[config.mk]
export PLATFORM = ihp-sg13g2
export DESIGN_NAME = latch_write_ctrl
export DESIGN_NICKNAME = d
export VERILOG_FILES = /design/src/rtl/latch_ctrl_pkg.sv /design/src/rtl/latch_write_ctrl_phase_timer.sv /design/src/rtl/latch_write_ctrl.sv
export SDC_FILE = /design/constraint.sdc
export NUM_CORES = 1
export LEC_CHECK = 0
export ABC_AREA = 1
export BUFFER_PORTS_ARGS = -buffer_cell sg13g2_buf_4
export CAP_MARGIN = 20
export CORE_MARGIN = 30
export CORE_UTILIZATION = 40
export DETAILED_ROUTE_END_ITERATION = 8
export PLACE_DENSITY_LB_ADDON = 0.12
export SYNTH_ARGS = -nofsm -noshare
export SYNTH_HDL_FRONTEND = slang
export SYNTH_HIERARCHICAL = 1
export SYNTH_SLANG_ARGS = --single-unit
[constraint.sdc]
create_clock -name clk -period 3 [get_ports clk]
set_input_delay 0.9 -clock clk [delete_from_list [all_inputs] [get_ports clk]]
set_output_delay 0.9 -clock clk [all_outputs]
set_load 0.05 [all_outputs]
[src/rtl/latch_ctrl_pkg.sv]
// Shared types and default phase lengths for the latch writer controller.
// Latency: n/a (types and constants only).
// Backpressure: n/a.
package latch_ctrl_pkg;

  // Write sequence phases. IDLE is the only phase in which a request is accepted.
  typedef enum logic [1:0] {
    IDLE  = 2'd0,
    SETUP = 2'd1,
    OPEN  = 2'd2,
    HOLD  = 2'd3
  } wr_state_t;

  localparam int DEF_SETUP_CYC = 1;
  localparam int DEF_OPEN_CYC  = 1;
  localparam int DEF_HOLD_CYC  = 1;

endpackage

[src/rtl/latch_write_ctrl_phase_timer.sv]
// Loadable down-counter that times one phase of a latch write; flags zero.
// Latency: load value visible the cycle after load; zero is combinational from the count.
// Backpressure: none; the counter parks at zero until the next load.
//
// Ports:
//   clk, rst_n  clock and asynchronous active-low reset
//   load        load load_val on the next edge (takes priority over counting)
//   load_val    remaining cycles minus one for the phase being entered
//   zero        count has reached zero (last cycle of the current phase)
module phase_timer #(
  parameter int CNT_W = 8
) (
  input  logic             clk,
  input  logic             rst_n,
  input  logic             load,
  input  logic [CNT_W-1:0] load_val,
  output logic             zero
);

  logic [CNT_W-1:0] cnt;

  always_ff @(posedge clk or negedge rst_n) begin
    if (!rst_n) begin
      cnt <= '0;
    end else if (load) begin
      cnt <= load_val;
    end else if (cnt != '0) begin
      cnt <= cnt - CNT_W'(1);
    end
  end

  assign zero = (cnt == '0);

endmodule

[src/rtl/latch_write_ctrl.sv]
// Writer-side controller: accepts a write, then frames the latch gate with setup/open/hold phases.
// Latency: SETUP_CYC+OPEN_CYC+HOLD_CYC cycles from acceptance to IDLE; done pulses on the first IDLE cycle.
// Backpressure: wr_ready is low whenever a write is in progress; the producer must hold its request.
//
// Ports:
//   clk, rst_n      clock and asynchronous active-low reset (reset aborts a write immediately)
//   wr_valid/ready  write request handshake; wr_data sampled on acceptance
//   latch_in        registered data bus to the latch bank; changes only on acceptance
//   latch_en        registered latch gate, high for exactly OPEN_CYC cycles per write
//   done            one-cycle pulse when a write completes
//   busy            a write is in progress
//   wr_count        completed writes, wraps modulo 2^CNT_W
module latch_write_ctrl
  import latch_ctrl_pkg::*;
#(
  parameter int WIDTH     = 2,
  parameter int SETUP_CYC = DEF_SETUP_CYC,
  parameter int OPEN_CYC  = DEF_OPEN_CYC,
  parameter int HOLD_CYC  = DEF_HOLD_CYC,
  parameter int CNT_W     = 8
) (
  input  logic             clk,
  input  logic             rst_n,
  input  logic             wr_valid,
  input  logic [WIDTH-1:0] wr_data,
  output logic             wr_ready,
  output logic [WIDTH-1:0] latch_in,
  output logic             latch_en,
  output logic             done,
  output logic             busy,
  output logic [CNT_W-1:0] wr_count
);

  // Every phase must last at least one cycle, and its length minus one must fit the timer.
  if (SETUP_CYC < 1 || SETUP_CYC > (1 << CNT_W)) begin : g_bad_setup
    $error("latch_write_ctrl: SETUP_CYC must be in 1..2^CNT_W");
  end
  if (OPEN_CYC < 1 || OPEN_CYC > (1 << CNT_W)) begin : g_bad_open
    $error("latch_write_ctrl: OPEN_CYC must be in 1..2^CNT_W");
  end
  if (HOLD_CYC < 1 || HOLD_CYC > (1 << CNT_W)) begin : g_bad_hold
    $error("latch_write_ctrl: HOLD_CYC must be in 1..2^CNT_W");
  end

  localparam logic [CNT_W-1:0] SETUP_LD = CNT_W'(SETUP_CYC - 1);
  localparam logic [CNT_W-1:0] OPEN_LD  = CNT_W'(OPEN_CYC - 1);
  localparam logic [CNT_W-1:0] HOLD_LD  = CNT_W'(HOLD_CYC - 1);

  wr_state_t        state, state_nxt;
  logic             timer_load;
  logic [CNT_W-1:0] timer_val;
  logic             timer_zero;
  logic             accept;
  logic             done_nxt;

  assign wr_ready = (state == IDLE);
  assign busy     = (state != IDLE);
  assign accept   = wr_valid && wr_ready;

  phase_timer #(.CNT_W(CNT_W)) u_timer (
    .clk      (clk),
    .rst_n    (rst_n),
    .load     (timer_load),
    .load_val (timer_val),
    .zero     (timer_zero)
  );

  // Next state; the timer is reloaded on every phase change so it always
  // counts the phase being entered.
  always_comb begin
    state_nxt  = state;
    timer_load = 1'b0;
    timer_val  = '0;
    done_nxt   = 1'b0;
    case (state)
      IDLE: begin
        if (wr_valid) begin
          state_nxt  = SETUP;
          timer_load = 1'b1;
          timer_val  = SETUP_LD;
        end
      end
      SETUP: begin
        if (timer_zero) begin
          state_nxt  = OPEN;
          timer_load = 1'b1;
          timer_val  = OPEN_LD;
        end
      end
      OPEN: begin
        if (timer_zero) begin
          state_nxt  = HOLD;
          timer_load = 1'b1;
          timer_val  = HOLD_LD;
        end
      end
      HOLD: begin
        if (timer_zero) begin
          state_nxt  = IDLE;
          timer_load = 1'b1;
          timer_val  = '0;
          done_nxt   = 1'b1;
        end
      end
      default: begin
        state_nxt = IDLE;
      end
    endcase
  end

  // The gate is a flop tracking the phase being entered, so it can only
  // change on a clock edge (or drop on reset) and never glitches.
  always_ff @(posedge clk or negedge rst_n) begin
    if (!rst_n) begin
      state    <= IDLE;
      latch_in <= '0;
      latch_en <= 1'b0;
      done     <= 1'b0;
      wr_count <= '0;
    end else begin
      state    <= state_nxt;
      latch_en <= (state_nxt == OPEN);
      done     <= done_nxt;
      if (accept) begin
        latch_in <= wr_data;
      end
      if (done_nxt) begin
        wr_count <= wr_count + CNT_W'(1);
      end
    end
  end

endmodule
---- Word level (Yosys, flattened, before mapping) ----
Index checks and enable logic that the tools add are counted.
storage, ports and cells
  output and inout port bits .............. 14
  bits of input ports ..................... 5
  RAM bits ................................ 0
  bits in registers ....................... 22
  bits in read-only memories .............. 0
  bits in latches ......................... 0
  memories ................................ 0
  word-level logic and storage cells ...... 32
cells by class
  eq/ne operators ......................... 4
  divide/modulo/power cells ............... 0
  reduce and logical (&&, ||, !) cells .... 8
  multipliers ............................. 0
  mux-type cells .......................... 12
  order comparisons ....................... 0
  $add $sub $neg .......................... 2
  shifts and indexed selects .............. 0
  bitwise gates (word level) .............. 0
operators by type and width
  operator             count
  $mux 8               3
  $add 8x1->8 const B  1
  $logic_not 8->1      1
  $mux 2               4
  $pmux 2 s4           1
  $reduce_bool 8->1    1
  $sub 8x1->8 const B  1
  $eq 2x2->1 const B   3
  $reduce_bool 2->1    2
  $reduce_or 4->1      1
  $mux 1               3
  $reduce_or 3->1      1
  $eq 2x1->1 const B   1
  $logic_not 2->1      1
  $pmux 1 s2           1
  $logic_and 1x1->1    1

---- Logic depth before layout (Yosys ltp) ----
Gate-level depths: netlist (run 1).
  depth after elaboration ................. 4
  depth in mapped cells ................... 11
  gate-level depth less buffers ........... 11

---- Cells and area by module ----
Netlist (run 1), hierarchy kept.
by module, submodules not included
  module            cells an instance  area an instance (µm²)  instances
  latch_write_ctrl  55                 1,077.8                 1
  phase_timer       62                 821.9                   1

---- Worst setup path after synthesis (run 1) ----
No wires, ideal clock.
  path type ............................... reg2out
  from .................................... register state[1]
  to ...................................... output busy
  path buffers ............................ 0
  required time ........................... 2,100 ps
  path slack .............................. 1,182 ps
  data arrival time ....................... 918 ps
  cell stages (with the launch flop) ...... 3
  cell sequence ........................... dfrbpq_1 > nor2_1 > inv_1
on the way
  cells in the longest elaborated chain, start to end .. 1
ends and longest elaborated chain
  what                    line                     text
  start, declared         latch_write_ctrl.sv:49   wr_state_t state, state_nxt;
  start signal, assigned  latch_write_ctrl.sv:121  state <= state_nxt;
  $reduce_bool 2->1       latch_write_ctrl.sv:57   assign busy = (state != IDLE);
  end, declared           latch_write_ctrl.sv:30   output logic busy,
No other way between the ends.

---- Worst setup path in the final report (run 1) ----
  from .................................... register u_timer.cnt[0]
  to ...................................... register u_timer.cnt[6]
on the way
  cells in the longest elaborated chain, start to end .. 4
  elaborated cells on any way between the ends .. 8
ends and longest elaborated chain
  what                                         line                                                                    text
  start, declared                              latch_write_ctrl_phase_timer.sv:20                                      logic [CNT_W-1:0] cnt;
  start signal, assigned                       latch_write_ctrl_phase_timer.sv:26                                      cnt <= load_val;
  start signal, assigned                       latch_write_ctrl_phase_timer.sv:28                                      cnt <= cnt - CNT_W'(1);
  $logic_not 8->1 *                            latch_write_ctrl_phase_timer.sv:32                                      assign zero = (cnt == '0);
  net timer_zero                               latch_write_ctrl.sv:52                                                  logic timer_zero;
  $mux 1 *                                     latch_write_ctrl.sv:84, latch_write_ctrl.sv:91, latch_write_ctrl.sv:98
  $pmux 1 s2 *                                 latch_write_ctrl.sv:75                                                  case (state)
  net timer_load                               latch_write_ctrl.sv:50                                                  logic timer_load;
  $mux 8 or $reduce_bool 2->1 (tied branches)  n/a
The timed path passes the listed nets; every way through them passes the cells marked *. The select of a mux whose other input is x is not followed.
A chain may end at the register's enable or synchronous reset.

==> qor.csv, run 1 <==
metric;value;unit
hp-class;register to register;
cts_resized;0;
crit_slowest_cell;nand3b_1;
critPathRequiredTime;3.08;ns
tns;0;ns
ys_seq_area_share;56.73;%
netlist_instances;117;
gp_congestion;0.4731;
finalWorstPathRequiredPeriod;1.971;ns
wirelength;3057;µm
antenna_left;0;
fin_ws;1.029;ns
reg2reg_to;u_timer/cnt[6];
n_fill_cell;278;
drv_fanout;0;
final-setup-viol-count;0;
grt_usage;2.763;%
fp.dieArea;16620;µm²
worstMarginPinSlew;0.3131;ns
antenna_found_initial;0;
hold_depth;1;
fin_cells;152;
timing.hold.ws;0.3023;ns
outcome;finished clean;
drc;0;
cts-root-buf;buf_2;
r2r-start;u_timer/cnt[0];
dominantRegCellSynth;dfrbpq_1;
fin_crit_sh;65.69;%
via_per_inst;5.164;
critical-path-max-stage-delay;0.27;ns
r2r_cells;11;
gr-usage-metal4;0;%
cts_tree;built;
ir_drop;6.010;mV
hold_start;wr_count[3];
cp-start-kind;register;
cp_cell_sequence;nor2_2 > nand3_1 > nor3_2 > nand3b_1 > inv_1 > inv_1 > o21ai_1 > buf_1 > inv_1 > nor2b_1 > a21oi_1;
area_growth;20.53;%
grtUsagemetal2;6.894;%
max_freq;507.4;MHz
drv_slew;0;
power;0.9141;mW
num_io_pins;19;
min_to;wr_count[3];
core;4670;µm²
worstPathMaxFanout;8;
cts_made_buffers;5;
clock_skew;0.002163;ns
power_density;399.2;nW/µm²
crit_arrival;2.05;ns
hpwl;2414;µm
ys_top_cells_by_area;dfrbpq_1, nand2_1, nor2b_1, inv_1, a21oi_1;
dieHeight;128.9;µm
worstSetupPathType;register to register;
clk_pin_slew;0.06;ns
taps;0;
drt-initial-drc-count;45;
numClockSinks;22;
layout-drive-gt1-share;18.42;%
grt_overflow;0;
holdBufCountCts;0;
clockBufferDepth;2;
wl_per_cell;20.11;µm
diodes;0;
post-route-cell-area;2290;µm²
synth_common_cells;nand2_1, dfrbpq_1, inv_1;
yosysTopAreaCellShare;56.73;%
nets;157;
grt_pass1_vias;796;
clk_latency;0.20;ns
vias;785;
syn_area_per_cell;16.24;µm²
grt_max_degree;9;
gr-usage-metal3;4.439;%
place_ws;1.066;ns
synth_top_cell_by_area;dfrbpq_1;
cp_common_cell;inv_1;
endpoint_kind;register;
ys_ff_latch;22;
rows;18;
p_leak;159.6;nW
grt_pass1_wl;4773;µm
yosysMostFrequentCell;nand2_1;
cts_setup_buffers;0;
dp.cells;145;
yosysWarnings;4;
initial_core_util;40.68;%
postLayoutCoreUtil;49.03;%
rsz0062_at_grt;false;
drt_pass1_iterations;3;
syn_area;1900;µm²
grt_busiest_layer;Metal2;
htreeDepth;2;
finalHoldViolCount;0;
numPortBuffers;18;
regToRegSetupSlack;1.03;ns
place_area;2234;µm²
max_cap_viol_count;0;
relSlewSlack;87.51;%
yosysUniqueCellTypes;21;
die_w;128.9;µm
-- flip-flops by register name, indices dropped and copies added (netlist names) --
signal	cells
u_timer/cnt	8
wr_count	8
latch_in	2
state	2
done	1
latch_en	1
-- power by group --
group          internal [mW]  total, mW  switching (mW)
clock network         0.0353     0.0973          0.0618
registers              0.516      0.557          0.0412
logic                  0.109      0.260           0.150
total                  0.660      0.914           0.253
-- cell usage in the layout (no fill, tap or decap), drive strengths merged, types with 4 or more instances in the layout --
cell / instances
tielo: 8
dfrbpq: 22
inv: 14
nor2: 10
a21oi: 7
buf: 27
nor2b: 10
o21ai: 6
xnor2: 4
nand3: 4
nand2: 30
-- final cells by class --
class                           instances  area (µm²)  share of cell area (%)
Sequential cell                        22        1078                   47.07
Clock buffer                            5       45.36                   1.981
Timing Repair Buffer                   22       290.3                   12.68
Clock inverter                          2       10.89                  0.4754
Tie cell                                8       58.06                   2.536
Multi-Input combinational cell         81       742.1                   32.41
Inverter                               12       65.32                   2.853
-- layer usage --
layer   up-vias  routed length [µm]
Metal5        -                   0
Metal4        0                  21
Metal3        6                1291
Metal2      334                1744
Metal1      445                   -
-- worst max-delay path, delay by kind of cell (launching register included) --
family	cells	cell delay, ns
AO/OA/AOI/OAI	2	0.34
flip-flops	1	0.22
AND/OR/NAND/NOR	5	0.77
buffers and inverters	4	0.52
-- cells by family after synthesis --
group,after synthesis,synth area share [%]
AO/OA/AOI/OAI,13,6.208
XOR/XNOR,6,4.585
flip-flops,22,56.73
AND/OR/NAND/NOR,60,26.36
other,1,0.3820
multiplexers,2,1.910
buffers and inverters,13,3.820
-- worst max path at each step --
stage	startpoint	to	cells after the start
floorplan	state[1]	busy	2
global placement	wr_valid	u_timer/cnt[6]	7
detailed placement	u_timer/cnt[0]	u_timer/cnt[6]	11
CTS	u_timer/cnt[0]	u_timer/cnt[6]	11
global route	u_timer/cnt[0]	u_timer/cnt[1]	11
finish	u_timer/cnt[0]	u_timer/cnt[6]	11
Power figures use the tool's default switching activity.
==> run 2, diff against run 1 <==
==> constraint.sdc (replaced) <==
create_clock -name clk -period 1.7 [get_ports clk]
set_input_delay 0.51 -clock clk [delete_from_list [all_inputs] [get_ports clk]]
set_output_delay 0.51 -clock clk [all_outputs]
set_load 0.05 [all_outputs]
==> run 2 against run 1 <==
Combinational power increased by 83%. Routed wire length increased by 3.7%. Count of clock-buffer cells in the layout unchanged. Highest routed layer unchanged. Global-route usage about the same. Sequential cell count unchanged. Clock skew increased by 0.0048 ns. Final area increased by 4.3%. Die area unchanged. First-iteration DRC count decreased by 42%. Critical path depth decreased by 1. Sequential share of layout area decreased by 1.9 points. Non-clock buffer count increased by 13.
==> qor.csv, run 2 (synthesis results as in run 1) <==
metric;value;unit;change
p_leak;154.5;nW;-3.2%
grt_usage;2.813;%;+0.050 points
core;4670;µm²;unchanged
area_growth;25.69;%;
crit_arrival;1.59;ns;-0.46 ns
ir_drop;7.588;mV;+26%
layout-drive-gt1-share;18.18;%;-0.24 points
fin_crit_sh;88.97;%;+23 points
numClockSinks;22;;unchanged
drv_fanout;0;;unchanged
clock_skew;0.007009;ns;+0.004846 ns
wirelength;3169;µm;+3.7%
clk_latency;0.20;ns;about the same
grt_pass1_vias;803;;+0.88%
regToRegSetupSlack;0.19;ns;-0.84 ns
n_fill_cell;277;;-0.36%
max_freq;661.2;MHz;+30%
clockBufferDepth;2;;unchanged
taps;0;;unchanged
fin_cells;165;;+8.6%
fp.dieArea;16620;µm²;unchanged
outcome;finished clean;;
drt-initial-drc-count;26;;-42%
via_per_inst;4.867;;-5.8%
cts-root-buf;buf_2;;
grt_max_degree;8;;-1
worstSetupStartpoint;u_timer/cnt[0];;
place_ws;0.1327;ns;-0.9337 ns
vias;803;;+2.3%
hp-class;register to register;;
reg_top3;u_timer/cnt x8, wr_count x8;;
relSlewSlack;93.11;%;+5.6 points
numPortBuffers;18;;unchanged
clk_pin_slew;0.06;ns;about the same
final_common_cell;nand2_1;;
diodes;0;;unchanged
power_density;680.4;nW/µm²;+70%
finalHoldViolCount;0;;unchanged
drt_pass1_iterations;4;;+1
die_w;128.9;µm;unchanged
num_io_pins;19;;unchanged
drc;0;;unchanged
dp.cells;148;;+2.1%
cts_tree;built;;
hold_start;wr_count[3];;
initial_core_util;40.68;%;unchanged
htreeDepth;2;;unchanged
tns;0;ns;unchanged
drv_slew;0;;unchanged
layout_common_cells;nand2_1, dfrbpq_1, buf_4, buf_1, inv_1;;
power;1.625;mW;+78%
holdBufCountCts;0;;unchanged
max_cap_viol_count;0;;unchanged
r2r_cells;10;;-1
nets;170;;+8.3%
dieHeight;128.9;µm;unchanged
worstSetupPathType;register to register;;
cts_setup_buffers;0;;unchanged
fin_ws;0.1876;ns;-0.8417 ns
wl_per_cell;19.21;µm;-4.5%
grt_overflow;0;;unchanged
cts_made_buffers;5;;unchanged
worstMarginPinSlew;0.1729;ns;-0.1402 ns
finalWorstPathRequiredPeriod;1.512;ns;-0.4583 ns
final-setup-viol-count;0;;unchanged
cts_resized;0;;unchanged
cp-start-kind;register;;
endpoint_kind;register;;
hold_depth;1;;unchanged
rows;18;;unchanged
r2r-start;u_timer/cnt[0];;
grt_pass1_wl;4910;µm;+2.9%
antenna_left;0;;unchanged
critPathRequiredTime;1.78;ns;-1.30 ns
hpwl;2461;µm;+2.0%
antenna_found_initial;0;;unchanged
gp_congestion;0.4742;;+0.23%
worstPathMaxFanout;7;;-1
==> run 2: layout make-up <==
class | instances | area, µm² | share of cell area [%]
repair buffers | 35 | 388.3 | 16.26
clock buffers | 5 | 45.36 | 1.900
multi-input cells | 81 | 742.1 | 31.08
flip-flops and latches | 22 | 1078 | 45.14
inverters | 12 | 65.32 | 2.736
tie cells | 8 | 58.06 | 2.432
clock inverters | 2 | 10.89 | 0.4559
==> run 2: critical path, stage by stage (launching register included) <==
cell and delay (ns):
dfrbpq_1 0.22, nor2_2 0.10, nand3_1 0.18, nor3_2 0.13, nand3b_1 0.12, inv_1 0.08, nand2_2 0.08, nor2b_2 0.13
nand3_1 0.17, buf_1 0.11, xnor2_1 0.08
==> run 2: worst paths after layout <==
| kind | to |
|---|---|
| setup / recovery | wr_count[5] |
| hold / removal | wr_count[3] |
| setup reg to reg | wr_count[5] |
| hold reg to reg | wr_count[3] |
| max in group asynchronous | wr_count[2] |
| min in group asynchronous | u_timer/cnt[5] |
==> run 2: routing by layer <==
| layer | GRT usage, % | vias to the layer above | routed length (µm) |
|---|---|---|---|
| Metal1 | - | 473 | - |
| Metal2 | 7.008 | 326 | 1844 |
| Metal3 | 4.526 | 4 | 1294 |
| Metal4 | 0 | 0 | 30 |
| Metal5 | 0 | - | 0 |
==> run 2: through the flow <==
stage                     hold WS (ns)  cell area [µm²]  util [%]
after floorplan                 0.2935             1950         -
after global placement          0.2807             2257     48.33
after detailed placement        0.2839             2257     48.33
after CTS                       0.3009             2313     49.53
after global routing            0.3206             2388     51.13
final                           0.2946             2388     51.13
==> run 2: where the power goes <==
group | total, mW | internal (mW) | switching (mW)
combinational | 0.476 | 0.207 | 0.269
sequential | 0.981 | 0.910 | 0.0703
clock | 0.168 | 0.0623 | 0.106
==> run 3, diff against run 2 <==
--- a/config.mk
+++ b/config.mk
@@ -6,11 +6,13 @@
 export NUM_CORES = 1
 export LEC_CHECK = 0
 export ABC_AREA = 1
-export BUFFER_PORTS_ARGS = -buffer_cell sg13g2_buf_4
 export CAP_MARGIN = 20
+export CELL_PAD_IN_SITES_DETAIL_PLACEMENT = 0
+export CELL_PAD_IN_SITES_GLOBAL_PLACEMENT = 1
 export CORE_MARGIN = 30
 export CORE_UTILIZATION = 40
 export DETAILED_ROUTE_END_ITERATION = 8
+export DONT_BUFFER_PORTS = 1
 export PLACE_DENSITY_LB_ADDON = 0.12
 export SYNTH_ARGS = -nofsm -noshare
 export SYNTH_HDL_FRONTEND = slang
==> run 3 against run 2 <==
Global-route usage is 0.075 points lower. Non-clock buffer count is 24 lower. Clock power is 2% higher. Count of clock-buffer cells in the layout stayed put. Utilization is 6.6 points lower. Final area is 13% lower. Worst setup slack worse by 0.0021 ns. First-iteration DRC count is 12% higher. Register-to-register slack hardly changed. Combinational power is 27% lower. Critical path depth stayed put. Critical path type unchanged. Sequential power is 6% higher.
==> qor.csv, run 3 (synthesis results as in run 1) <==
metric;value;unit;change
drc;0;;unchanged
cp-start-kind;register;;
crit_arrival;1.58;ns;about the same
vias;746;;-7.1%
grt_max_degree;23;;+15
layout-drive-gt1-share;7.801;%;-10 points
fin_cells;141;;-15%
fin_ws;0.1855;ns;-0.002059 ns
wl_metal2;1575;µm;-15%
power;1.564;mW;-3.8%
clock_skew;0.005398;ns;-0.001611 ns
wirelength;3028;µm;-4.4%
clockBufferDepth;2;;unchanged
crit_slowest_cell;dfrbpq_1;;
tns;0;ns;unchanged
power_density;751.3;nW/µm²;+10%
layout_common_cells;nand2_1, dfrbpq_1, inv_1, buf_1, nor2b_1;;
place_area;1994;µm²;-12%
area_growth;9.551;%;
numPortBuffers;0;;-18
post-route-cell-area;2081;µm²;-13%
grt_pass1_vias;746;;-7.1%
ir_drop;6.777;mV;-11%
finalHoldViolCount;0;;unchanged
dp.cells;130;;-12%
antenna_left;0;;unchanged
numClockSinks;22;;unchanged
place_ws;0.1209;ns;-0.01174 ns
wl_per_cell;21.48;µm;+12%
relSlewSlack;87.76;%;-5.3 points
max_freq;660.3;MHz;-0.14%
worstPathMaxFanout;4;;-3
taps;0;;unchanged
htreeDepth;2;;unchanged
critPathRequiredTime;1.76;ns;-0.02 ns
worstSetupPathType;register to register;;
die_w;128.9;µm;unchanged
cts_tree;built;;
holdBufCountCts;0;;unchanged
diodes;0;;unchanged
finalWorstPathRequiredPeriod;1.515;ns;+0.002059 ns
reg_top3;u_timer/cnt x8, wr_count x8;;
grt_pass1_wl;4730;µm;-3.7%
cp.buffers_inverters;1;;-1
final-setup-viol-count;0;;unchanged
hpwl;2277;µm;-7.5%
fp.dieArea;16620;µm²;unchanged
p_leak;165.4;nW;+7.1%
endpoint_kind;register;;
nets;146;;-14%
initial_core_util;40.68;%;unchanged
cp_common_cell;nand3_1;;
drv_fanout;0;;unchanged
wl_metal3;1448;µm;+12%
grt_usage;2.738;%;-0.075 points
timing.hold.ws;0.3437;ns;+0.04913 ns
core;4670;µm²;unchanged
dieHeight;128.9;µm;unchanged
max_cap_viol_count;0;;unchanged
gp_congestion;0.4987;;+5.2%
clk_pin_slew;0.07;ns;about the same
drv_slew;0;;unchanged
via_per_inst;5.291;;+8.7%
final_common_cell;nand2_1;;
critical-path-max-stage-delay;0.22;ns;about the same
cts_resized;0;;unchanged
num_io_pins;19;;unchanged
cts-root-buf;buf_2;;
cp_cell_sequence;nor2_2 > nand3_1 > nor3_2 > nand3b_1 > inv_1 > nand2_2 > nor2b_2 > nand3_1 > nor2b_1 > xor2_1;;
worstMarginPinSlew;0.3069;ns;+0.1340 ns
drt_pass1_iterations;4;;unchanged
grt_overflow;0;;unchanged
cts_made_buffers;5;;unchanged
route.metal4.wl;4;µm;-87%
clk_latency;0.20;ns;about the same
antenna_found_initial;0;;unchanged
outcome;finished clean;;
rows;18;;unchanged
fin_crit_sh;89.09;%;+0.12 points
hp-class;register to register;;
crit_family;simple AND/OR/NAND/NOR gates;;
postLayoutCoreUtil;44.56;%;-6.6 points
drt-initial-drc-count;29;;+12%
-- run 3: changes by cell type in the layout (fill, tap and decap cells not counted), sizes merged --
cell and delta:
buf -24
-- run 3: repair_timing --
action                                 in CTS  in global routing
setup endpoints to repair                   0                  9
endpoints found under the hold margin       0                  0
setup buffers                               0                  4
-- run 3: path summary, 6_finish.rpt --
kind                            slack [ns]      startpoint              to  depth (start not counted)
max in group asynchronous             1.27           rst_n     wr_count[3]                          0
worst min register to register        0.34  u_timer/cnt[7]  u_timer/cnt[7]                          2
worst max-delay path                  0.19  u_timer/cnt[0]     wr_count[3]                         10
min in group asynchronous             0.40           rst_n     wr_count[7]                          0
worst max register to register        0.19  u_timer/cnt[0]     wr_count[3]                         10
worst min-delay path                  0.34  u_timer/cnt[7]  u_timer/cnt[7]                          2
-- run 3: layout make-up --
cell class	instances	area [µm²]
clock buffers	5	45.36
flip-flops and latches	22	1078
repair buffers	11	81.65
multi-input cells	81	742.1
fillers	301	2589
clock inverters	2	10.89
tie cells	8	58.06
inverters	12	65.32
-- run 3: worst register-to-register path, stage by stage (launching register included) --
cell	delay, ns
dfrbpq_1	0.22
nor2_2	0.10
nand3_1	0.18
nor3_2	0.13
nand3b_1	0.13
inv_1	0.09
nand2_2	0.08
nor2b_2	0.08
nand3_1	0.14
nor2b_1	0.11
xor2_1	0.12
-- run 3: where the power goes --
group	total [mW]	switching (mW)	internal, mW
registers	1.04	0.133	0.911
logic	0.347	0.190	0.157
clock network	0.172	0.109	0.0624
-- run 3: routing by layer --
layer / global-route usage (%) / part of all wire (%) / vias to the layer above
Metal2: 6.178 / 52 / 319
Metal1: - / - / 425
Metal3: 4.900 / 48 / 2
Metal4: 0 / 0.13 / 0
Metal5: 0 / 0 / -
